--- config.mk ---
export PLATFORM = asap7
export DESIGN_NAME = row_buffer_reader_flat
export DESIGN_NICKNAME = d
export VERILOG_FILES = /design/src/rtl/row_buffer_pkg.sv /design/src/rtl/row_buffer_reader_if.sv /design/src/rtl/row_buffer_rd_fifo.sv /design/src/rtl/row_buffer_reader.sv /design/src/flat_wrapper.sv
export SDC_FILE = /design/constraint.sdc
export NUM_CORES = 1
export LEC_CHECK = 0
export ABC_CLOCK_PERIOD_IN_PS = 1060
export BUFFER_PORTS_ARGS = -buffer_cell BUFx3_ASAP7_75t_R
export CELL_PAD_IN_SITES_DETAIL_PLACEMENT = 0
export CELL_PAD_IN_SITES_GLOBAL_PLACEMENT = 2
export CORE_ASPECT_RATIO = 0.8
export CORE_UTILIZATION = 26
export CORNER = BC
export DETAILED_ROUTE_END_ITERATION = 8
export HOLD_SLACK_MARGIN = 10.0
export PLACE_DENSITY = 0.65
export SLEW_MARGIN = 25
export SYNTH_ARGS = -nofsm -noshare
export SYNTH_HDL_FRONTEND = slang
export SYNTH_SLANG_ARGS = --single-unit
--- constraint.sdc ---
# times in ps, capacitances in fF
create_clock -name clk -period 1060 [get_ports clk]
set_input_delay 212 -clock clk [delete_from_list [all_inputs] [get_ports clk]]
set_output_delay 212 -clock clk [all_outputs]
set_load 10 [all_outputs]
--- src/rtl/row_buffer_pkg.sv ---
// Shared types and elaboration-time helpers for the inter-layer row buffer read side.
package row_buffer_pkg;

  typedef enum logic [1:0] {
    IDLE,
    RUN,
    DRAIN,
    DONE
  } rbr_state_t;

  function automatic int ceil_div(input int a, input int b);
    return (a + b - 1) / b;
  endfunction

  function automatic int hint_len(input int ram_count, input int pixels_per_word);
    return ram_count * pixels_per_word;
  endfunction

  // Number of K-row windows that fit in in_rows at stride s: floor((in_rows-k)/s)+1.
  function automatic int out_rows(input int in_rows, input int k, input int s);
    return ceil_div(in_rows - k + 1, s);
  endfunction

  function automatic int idx_width(input int n);
    return (n > 1) ? $clog2(n) : 1;
  endfunction

endpackage

--- src/rtl/row_buffer_reader_if.sv ---
// Valid/ready row stream from the buffer reader to row2pe: one full padded row per beat.
interface row_buffer_reader_if #(
  parameter int DATA_W = 224,
  parameter int KW     = 2
);
  logic [DATA_W-1:0] data;
  logic [KW-1:0]     k;
  logic              valid;
  logic              ready;
  logic              last;

  modport master (output data, k, valid, last, input ready);
  modport slave  (input data, k, valid, last, output ready);
endinterface

--- src/rtl/row_buffer_rd_fifo.sv ---
// Two-entry fall-through FIFO: an entry pushed into an empty FIFO is visible (and poppable) the same cycle.
module row_buffer_rd_fifo #(
  parameter int WIDTH = 8
) (
  input  logic             clk,
  input  logic             rst,
  input  logic             i_push,
  input  logic [WIDTH-1:0] i_wdata,
  input  logic             i_pop,
  output logic             o_valid,
  output logic [WIDTH-1:0] o_rdata,
  output logic [1:0]       o_count
);

  logic [WIDTH-1:0] r_mem [2];
  logic             r_wr_ptr;
  logic             r_rd_ptr;
  logic [1:0]       r_count;

  logic w_empty;
  logic w_store;
  logic w_take;

  assign w_empty = (r_count == 2'd0);
  assign w_store = i_push && !(i_pop && w_empty);
  assign w_take  = i_pop && !w_empty;

  assign o_valid = !w_empty || i_push;
  assign o_rdata = !w_empty ? r_mem[r_rd_ptr] : (i_push ? i_wdata : '0);
  assign o_count = r_count;

  // NOTE: storage has no reset; occupancy alone says which entries are meaningful.
  always_ff @(posedge clk) begin
    if (w_store) r_mem[r_wr_ptr] <= i_wdata;
  end

  always_ff @(posedge clk or posedge rst) begin
    if (rst) begin
      r_wr_ptr <= 1'b0;
      r_rd_ptr <= 1'b0;
      r_count  <= 2'd0;
    end else begin
      if (w_store) r_wr_ptr <= ~r_wr_ptr;
      if (w_take)  r_rd_ptr <= ~r_rd_ptr;
      r_count <= r_count + 2'(w_store) - 2'(w_take);
    end
  end

endmodule

--- src/rtl/row_buffer_reader.sv ---
// Reads buffered rows in K-row sliding-window order (stride S) and streams them to row2pe.
module row_buffer_reader
  import row_buffer_pkg::*;
#(
  parameter int DATA_WIDTH       = 8,
  parameter int LAST_Iw          = 7,
  parameter int BUFFER_RAM_COUNT = 4,
  parameter int IN_ROWS          = 25,
  parameter int K                = 3,
  parameter int S                = 1,
  parameter int ADDR_WIDTH       = 32,
  parameter int ROW_WIDTH        = 10
) (
  input  logic                          clk,
  input  logic                          rst,
  input  logic                          buffer_reader_en,
  input  logic [ROW_WIDTH-1:0]          rows_avail,
  output logic                          buffer_reader_ram_rden    [BUFFER_RAM_COUNT],
  output logic [ADDR_WIDTH-1:0]         buffer_reader_ram_rd_addr [BUFFER_RAM_COUNT],
  input  logic [LAST_Iw*DATA_WIDTH-1:0] buffer_reader_ram_rd_data [BUFFER_RAM_COUNT],
  row_buffer_reader_if.master           row2pe,
  output logic                          buffer_reader_busy,
  output logic                          buffer_reader_done
);

  localparam int LW       = LAST_Iw * DATA_WIDTH;
  localparam int HINT_W   = hint_len(BUFFER_RAM_COUNT, LAST_Iw) * DATA_WIDTH;
  localparam int KW       = idx_width(K);
  localparam int OUT_ROWS = out_rows(IN_ROWS, K, S);
  localparam int BEATS    = OUT_ROWS * K;
  localparam int CW       = $clog2(BEATS + 1);
  localparam int EW       = HINT_W + KW + 1;

  if (IN_ROWS >= (1 << ROW_WIDTH)) begin : g_bad_row_width
    $error("row_buffer_reader: IN_ROWS does not fit in ROW_WIDTH");
  end
  if (K > IN_ROWS || S < 1) begin : g_bad_window
    $error("row_buffer_reader: window does not fit the stored rows");
  end

  rbr_state_t          r_state;
  logic [ROW_WIDTH-1:0] r_base;
  logic [KW-1:0]        r_k;
  logic [CW-1:0]        r_issued;
  logic                 r_rden;
  logic [ROW_WIDTH-1:0] r_addr;
  logic [KW-1:0]        r_k1;
  logic                 r_last1;
  logic                 r_rd_vld;
  logic [KW-1:0]        r_k2;
  logic                 r_last2;
  logic                 r_busy;
  logic                 r_done;

  logic [ROW_WIDTH-1:0] w_row;
  logic [HINT_W-1:0]    w_row_data;
  logic [EW-1:0]        w_fifo_rdata;
  logic                 w_fifo_valid;
  logic [1:0]           w_fifo_count;
  logic                 w_pop;
  logic [2:0]           w_used;
  logic                 w_issue;
  logic                 w_issue_last;

  for (genvar i = 0; i < BUFFER_RAM_COUNT; i++) begin : g_ram
    assign buffer_reader_ram_rden[i]    = r_rden;
    assign buffer_reader_ram_rd_addr[i] = ADDR_WIDTH'(r_addr);
    assign w_row_data[i*LW +: LW]       = buffer_reader_ram_rd_data[i];
  end

  assign w_row = r_base + ROW_WIDTH'(r_k);
  assign w_pop = w_fifo_valid && row2pe.ready;

  // Rows held in the FIFO plus the two read-pipeline stages never exceed the FIFO depth.
  assign w_used       = 3'(w_fifo_count) + 3'(r_rden) + 3'(r_rd_vld) - 3'(w_pop);
  assign w_issue      = (r_state == RUN) && (w_row < rows_avail) && (w_used < 3'd2);
  assign w_issue_last = w_issue && (r_issued == CW'(BEATS - 1));

  row_buffer_rd_fifo #(
    .WIDTH(EW)
  ) u_fifo (
    .clk    (clk),
    .rst    (rst),
    .i_push (r_rd_vld),
    .i_wdata({w_row_data, r_k2, r_last2}),
    .i_pop  (w_pop),
    .o_valid(w_fifo_valid),
    .o_rdata(w_fifo_rdata),
    .o_count(w_fifo_count)
  );

  assign row2pe.valid                           = w_fifo_valid;
  assign {row2pe.data, row2pe.k, row2pe.last}   = w_fifo_rdata;
  assign buffer_reader_busy                     = r_busy;
  assign buffer_reader_done                     = r_done;

  always_ff @(posedge clk or posedge rst) begin
    if (rst) begin
      r_state  <= IDLE;
      r_base   <= '0;
      r_k      <= '0;
      r_issued <= '0;
      r_rden   <= 1'b0;
      r_addr   <= '0;
      r_k1     <= '0;
      r_last1  <= 1'b0;
      r_rd_vld <= 1'b0;
      r_k2     <= '0;
      r_last2  <= 1'b0;
      r_busy   <= 1'b0;
      r_done   <= 1'b0;
    end else begin
      r_rden   <= w_issue;
      r_rd_vld <= r_rden;
      r_k2     <= r_k1;
      r_last2  <= r_last1;
      r_done   <= 1'b0;

      if (w_issue) begin
        r_addr   <= w_row;
        r_k1     <= r_k;
        r_last1  <= w_issue_last;
        r_issued <= r_issued + 1'b1;
        if (r_k == KW'(K - 1)) begin
          r_k    <= '0;
          r_base <= r_base + ROW_WIDTH'(S);
        end else begin
          r_k <= r_k + 1'b1;
        end
      end

      case (r_state)
        IDLE: begin
          if (buffer_reader_en) begin
            r_state  <= RUN;
            r_busy   <= 1'b1;
            r_base   <= '0;
            r_k      <= '0;
            r_issued <= '0;
          end
        end
        RUN: begin
          if (w_issue_last) r_state <= DRAIN;
        end
        DRAIN: begin
          // Popping the beat tagged last empties both the FIFO and the read pipeline.
          if (w_pop && row2pe.last) begin
            r_state <= DONE;
            r_busy  <= 1'b0;
            r_done  <= 1'b1;
          end
        end
        default: r_state <= IDLE;
      endcase
    end
  end

endmodule

--- src/flat_wrapper.sv ---
// flat-port wrapper written by rule: the top's interface ports become plain ports
module row_buffer_reader_flat import row_buffer_pkg::*;
#(
  parameter int DATA_WIDTH       = 8,
  parameter int LAST_Iw          = 7,
  parameter int BUFFER_RAM_COUNT = 4,
  parameter int IN_ROWS          = 25,
  parameter int K                = 3,
  parameter int S                = 1,
  parameter int ADDR_WIDTH       = 32,
  parameter int ROW_WIDTH        = 10
)
  (clk, rst, buffer_reader_en, rows_avail, buffer_reader_ram_rden, buffer_reader_ram_rd_addr, buffer_reader_ram_rd_data, buffer_reader_busy, buffer_reader_done, row2pe_data, row2pe_k, row2pe_valid, row2pe_last, row2pe_ready);
  row_buffer_reader_if #(.DATA_W((((4) * (7)) * (8))), .KW((2))) row2pe_i ();
  input  logic clk;
  input  logic rst;
  input  logic buffer_reader_en;
  input  logic [ROW_WIDTH-1:0] rows_avail;
  output logic buffer_reader_ram_rden[BUFFER_RAM_COUNT];
  output logic [ADDR_WIDTH-1:0] buffer_reader_ram_rd_addr[BUFFER_RAM_COUNT];
  input  logic [LAST_Iw*DATA_WIDTH-1:0] buffer_reader_ram_rd_data[BUFFER_RAM_COUNT];
  output logic buffer_reader_busy;
  output logic buffer_reader_done;
  output wire logic [$bits(row2pe_i.data)-1:0] row2pe_data;
  output wire logic [$bits(row2pe_i.k)-1:0] row2pe_k;
  output wire logic [$bits(row2pe_i.valid)-1:0] row2pe_valid;
  output wire logic [$bits(row2pe_i.last)-1:0] row2pe_last;
  input wire logic [$bits(row2pe_i.ready)-1:0] row2pe_ready;
  assign row2pe_data = row2pe_i.data;
  assign row2pe_k = row2pe_i.k;
  assign row2pe_valid = row2pe_i.valid;
  assign row2pe_last = row2pe_i.last;
  assign row2pe_i.ready = row2pe_ready;
  row_buffer_reader #(.DATA_WIDTH(DATA_WIDTH), .LAST_Iw(LAST_Iw), .BUFFER_RAM_COUNT(BUFFER_RAM_COUNT), .IN_ROWS(IN_ROWS), .K(K), .S(S), .ADDR_WIDTH(ADDR_WIDTH), .ROW_WIDTH(ROW_WIDTH)) u_core (.clk(clk), .rst(rst), .buffer_reader_en(buffer_reader_en), .rows_avail(rows_avail), .buffer_reader_ram_rden(buffer_reader_ram_rden), .buffer_reader_ram_rd_addr(buffer_reader_ram_rd_addr), .buffer_reader_ram_rd_data(buffer_reader_ram_rd_data), .row2pe(row2pe_i), .buffer_reader_busy(buffer_reader_busy), .buffer_reader_done(buffer_reader_done));
endmodule
* Word-level counts from Yosys, hierarchy flattened
Memory sizes are Yosys's and may differ from the RTL's.
Cells that the tools add are included.
** Storage, ports and cells
- Bits in writable memories :: 454
- Input bits :: 238
- Memories :: 1
- Flip-flop bits (word level) :: 45
** Memories
- u_core.u_fifo.r_mem :: words 2, bits a word 227, read ports 1, clocked after memory_dff 0, write ports 1, RTL line row_buffer_rd_fifo.sv:15 : logic [WIDTH-1:0] r_mem [2];
** Operators by class
- Equal/unequal tests :: 7
- Muxes and demuxes :: 24
- Magnitude comparators :: 2
- Bitwise gates (word level) :: 2
- $add $sub $neg :: 9
- Reduce and logical (&&, ||, !) cells :: 16
** Operator list (number)
- 227-bit 2-to-1 mux :: 2
- 10-bit 2-to-1 mux :: 4
- 7-bit 2-to-1 mux :: 3
- 2-bit 2-to-1 mux :: 7
- 10-bit by 1-bit adder with 10-bit output, second input constant :: 1
- 10-bit by 2-bit adder with 10-bit output :: 1
- 10-bit less-than comparator :: 1
- 1-bit logical AND :: 8
- 7-bit by 1-bit adder with 7-bit output, second input constant :: 1
- 7-bit == test, second input constant :: 1
- 1-bit 2-to-1 mux :: 6
- 2-bit case mux with 3 select lines :: 1
- 3-bit AND reduction :: 2
- 2-bit == test, second input constant :: 2
- 2-bit logical NOT :: 2
- 2-bit by 1-bit != test with 1-bit output, second input constant :: 2
- 2-bit by 1-bit adder with 3-bit output :: 1
- 3-bit by 1-bit adder with 3-bit output :: 1
- 3-bit by 2-bit less-than comparator with 1-bit output, second input constant :: 1
- 3-bit by 1-bit subtractor with 3-bit output :: 1
- 2-bit by 1-bit adder with 2-bit output :: 1
- 2-bit by 1-bit adder with 2-bit output, second input constant :: 1
- 2-bit by 1-bit == test with 1-bit output, second input constant :: 1
- 1-bit logical NOT :: 2
- 6 further kinds :: 7

* Logic depth before layout (Yosys ltp)
- Depth in word-level cells :: 10
- Gate-level depth with buffers :: 15

* Hierarchy
Synthesis repeated with hierarchy kept, for this count alone.
** Unflattened totals
- Cells, all modules :: 3420
- Area total of the unflattened synthesis :: 389.432 um2
** By module, submodules not included
- row_buffer_rd_fifo :: cells an instance 3056, area an instance 346.042 um2, instances 1, sequential area each 133.903 um2
- row_buffer_reader :: cells an instance 364, area an instance 43.390 um2, instances 1, sequential area each 15.542 um2

* Least setup slack after synthesis
OpenSTA, ideal clock, no wires.
- Path type :: input-to-output
- From :: input buffer_reader_ram_rd_data[178] in the netlist's numbering
- To :: output row2pe_data[10]
- Stages on the path :: 2
- Setup slack :: 584.2 ps
- Data required time :: 848.0 ps
- Path buffers :: 0
- Arrival :: 263.8 ps
- Cell sequence :: AND3x1 -> AO21x1
** On the way
- Longest elaborated chain between the ends :: 2
** RTL lines
- start, declared :: RTL line flat_wrapper.sv:21 : input logic [LAST_Iw*DATA_WIDTH-1:0] buffer_reader_ram_rd_data[BUFFER_RAM_COUNT];
- 227-bit 2-to-1 mux (2 in a row) :: RTL line row_buffer_rd_fifo.sv:29 : assign o_rdata = !w_empty ? r_mem[r_rd_ptr] : (i_push ? i_wdata : '0);
- end, declared :: RTL line flat_wrapper.sv:24 : output wire logic [$bits(row2pe_i.data)-1:0] row2pe_data;
Every way passes these cells.

* Worst setup path after layout
- From :: register u_core.r_rd_vld
- To :: output row2pe_data[116]
** On the way
- Longest elaborated chain between the ends :: 2
** RTL lines
- start, declared :: RTL line row_buffer_reader.sv:49 : logic r_rd_vld;
- start signal, assigned :: RTL line row_buffer_reader.sv:114 : r_rd_vld <= r_rden;
- 227-bit 2-to-1 mux (2 in a row) :: RTL line row_buffer_rd_fifo.sv:29
Every way passes these cells.

==> results.sh <==
export IMPL_clockBufferDepth=3
export IMPL_cp_end_kind="primary output"
export IMPL_r2r_slack_ps=521
export IMPL_worstMarginPinSlew_ps=210.4
export IMPL_wl_m2_um=4447
export IMPL_fin_crit_ps=659.3
export IMPL_tritoncts="done"
export IMPL_fp_row_count=124
export IMPL_start_kind="register"
export IMPL_clkSinkCount=499
export IMPL_postSynthCellCount=3153
export IMPL_slew_violations=0
export IMPL_drt_pass1_iterations=6
export IMPL_path_class="reg2out"
export IMPL_fin_cells=3801
export IMPL_synth_top_area_cell="DFFHQNx1"
export IMPL_slew_limit_headroom_pct=34.24
export IMPL_drt_wl_total_um=10490
export IMPL_nNetsFinal=3707
export IMPL_ys_types=40
export IMPL_placed_area_sq_um=402.4
export IMPL_routed_wl_m3_um=4751
export IMPL_ys_top_cells_by_area="DFFHQNx1 (36%), AO21x1 (22%), NOR2x1 (11%)"
export IMPL_cts_buffers=28
export IMPL_maxCapViolations=0
export IMPL_critPathLaunch="u_core.r_rd_vld"
export IMPL_fill_cells=6608
export IMPL_cts_hold_buf=0
export IMPL_cp_max_fo=80
export IMPL_setup_viol=0
export IMPL_crit_end="row2pe_data[116]"
export IMPL_r2r_start="u_core.r_rd_vld"
export IMPL_reg2reg_depth=7
export IMPL_layout_common_cells="AO21x1 (911), BUFx3 (526), NOR2x1 (466), AND3x1 (459), DFFHQNx1 (454)"
export IMPL_avgSynthCellArea_sq_um=0.1169
export IMPL_reg2reg_to="u_core.u_fifo.r_mem[0][107]"
export IMPL_hp_class="reg2reg"
export IMPL_worstPathRequired_ps=848
export IMPL_root_buffer="BUFx8"
export IMPL_async_reset_ff_share_pct=9.018
export IMPL_outcome="finished, final reports clean"
export IMPL_grt_total_usage_pct=7.611
export IMPL_total_leakage_power_nw=247.2
export IMPL_grt_start_max_net_pins=125
export IMPL_drive_gt1_share_pct=19.40
export IMPL_wire_per_inst_um=2.759
export IMPL_dieArea_sq_mm=0.001573
export IMPL_cts_setup_buffers=0
export IMPL_dr_first_iter_drc_count=603
export IMPL_clock_skew_ps=7.293
export IMPL_antenna_cells=0
export IMPL_grt_ovfl_total=0
export IMPL_ios=600
export IMPL_max_freq_mhz=1517
export IMPL_hpwl_um=6814
export IMPL_ys_flop_type="DFFHQNx1"
export IMPL_hold_viol_final=0
export IMPL_critPathArrivalTime_ps=447
export IMPL_grt_pass1_wl_um=15160
export IMPL_setup_tns_final_ps=0
export IMPL_areaGrowthSynthToFinish_pct=13.45
export IMPL_synth_seq_cells=499
export IMPL_via_per_inst=7.214
export IMPL_htreeDepth=1
export IMPL_ys_warn_count=1
export IMPL_core_sq_mm=0.001407
export IMPL_die_y_um=35.67
export IMPL_m4_length_um=680
export IMPL_grt_setup_unrepaired="no"
export IMPL_die_w_um=44.09
export IMPL_cts_resized_gates=0
export IMPL_final_common_cell="AO21x1"
export IMPL_fin_area_sq_um=418.1
export IMPL_syn_cell_area_sq_um=368.5
export IMPL_clk_pin_slew_worst_paths_ps=16
export IMPL_portBuffers=511
export IMPL_synth_top_cell_area_share_pct=35.93
export IMPL_final_antenna_net_count=0
export IMPL_vias=27420
export IMPL_first_global_vias=24570
export IMPL_clk_latency_ps=79
export IMPL_seq_area_frac_synth_pct=40.56
export IMPL_gp_congestion=0.5376
export IMPL_irDropWorstVdd_mv=2.744
export IMPL_power_density_mw_per_mm2=14210
export IMPL_period_share_pct=62.19
export IMPL_drc=0
export IMPL_numPlacedInstances=3741
export IMPL_floorplan_initialDensity_pct=26.20
[power breakdown]
| part | internal, mW | switching (mW) | leakage [nW] |
|---|---|---|---|
| Combinational | 1.43 | 2.33 | 159 |
| Clock | 0.335 | 0.275 | 12.9 |
| Sequential | 1.36 | 0.215 | 75.8 |
| Total | 3.12 | 2.82 | 247 |
[cell families after synthesis]
family	synth area share [%]
AO/OA/AOI/OAI	24.08
XOR/XNOR	0.4788
other	0.02374
buffers and inverters	10.98
AND/OR/NAND/NOR	23.78
flip-flops	40.56
adder cells (fa/ha/maj)	0.09101
[Yosys cell counts (2+ instances only)]
master and count:
OR4x1 7, BUFx2 383, AOI21x1 6, INVx1 265, AO31x2 2, AO222x2 2, NOR2x1 466, OA211x2 17
DFFASRHQNx1 45, BUFx6f 3, XOR2x2 3, AO21x2 2, AND3x1 459, AO21x1 911, AND2x2 9, OR5x1 4
AND4x1 4, BUFx3 5, XNOR2x2 8, OAI21x1 15, DFFHQNx1 454, OR3x1 17, OA22x2 2, OA21x2 21
NAND2x1 23, OR2x2 6
[sequential cells by signal (all words and copies together) (netlist names)]
register,flops
u_core.u_fifo.o_count,2
u_core.r_rden,1
u_core.buffer_reader_done,1
u_core.r_k,2
u_core.r_last2,1
u_core.buffer_reader_busy,1
u_core.r_rd_vld,1
u_core.u_fifo.r_wr_ptr,1
u_core.r_issued,7
u_core.r_k2,2
u_core.r_k1,2
u_core.u_fifo.r_mem,454
u_core.r_base,10
u_core.u_fifo.r_rd_ptr,1
u_core.r_state,2
u_core.r_last1,1
u_core.r_addr,10
[routing by layer]
layer  global-route usage, %  share of wire, %
M2                     18.00                42
M3                     14.61                45
M4                     2.265               6.5
M5                     2.350               5.8
M6                         0                 0
M7                         0                 0
[worst min-delay path by stage]
| stage | end | cells after the start | startpoint |
|---|---|---|---|
| after floorplan | u_core.r_k2[0] | 1 | u_core.r_k1[0] |
| after global placement | u_core.r_k2[0] | 1 | u_core.r_k1[0] |
| after detailed placement | u_core.r_k2[0] | 1 | u_core.r_k1[0] |
| after CTS | u_core.r_k2[0] | 1 | u_core.r_k1[0] |
| after global routing | u_core.r_k2[0] | 1 | u_core.r_k1[0] |
| final | u_core.r_k2[0] | 1 | u_core.r_k1[0] |
[worst max-delay path, stage by stage (launching register included)]
cell         delay (ps)
DFFASRHQNx1          78
INVx3                92
BUFx3                66
AND3x1               36
AO21x1               13
BUFx3                21
[layout make-up]
cell class / count / area, sq um / area share, %
multi-input cells: 1995 / 178.7 / 42.75
flip-flops and latches: 499 / 149.4 / 35.75
repair buffers: 545 / 50.18 / 12.00
clock buffers: 44 / 12.29 / 2.940
inverters: 266 / 11.71 / 2.801
well taps: 311 / 9.069 / 2.169
tie cells: 133 / 5.817 / 1.392
clock inverters: 8 / 0.8019 / 0.1918
[stage by stage]
step                      util, %  total power, mW  hold slack (ps)  setup slack [ps]
final                       29.72            5.941            34.12             400.7
after global routing        29.72            6.152            35.20             383.2
after CTS                   29.54            5.964            34.62             408.8
after detailed placement    28.61            5.353            34.40             493.1
after global placement      28.61            5.353            34.27             489.6
after floorplan                 -            4.685            32.58             584.2
Note: power is estimated with default switching activity, not from simulation.
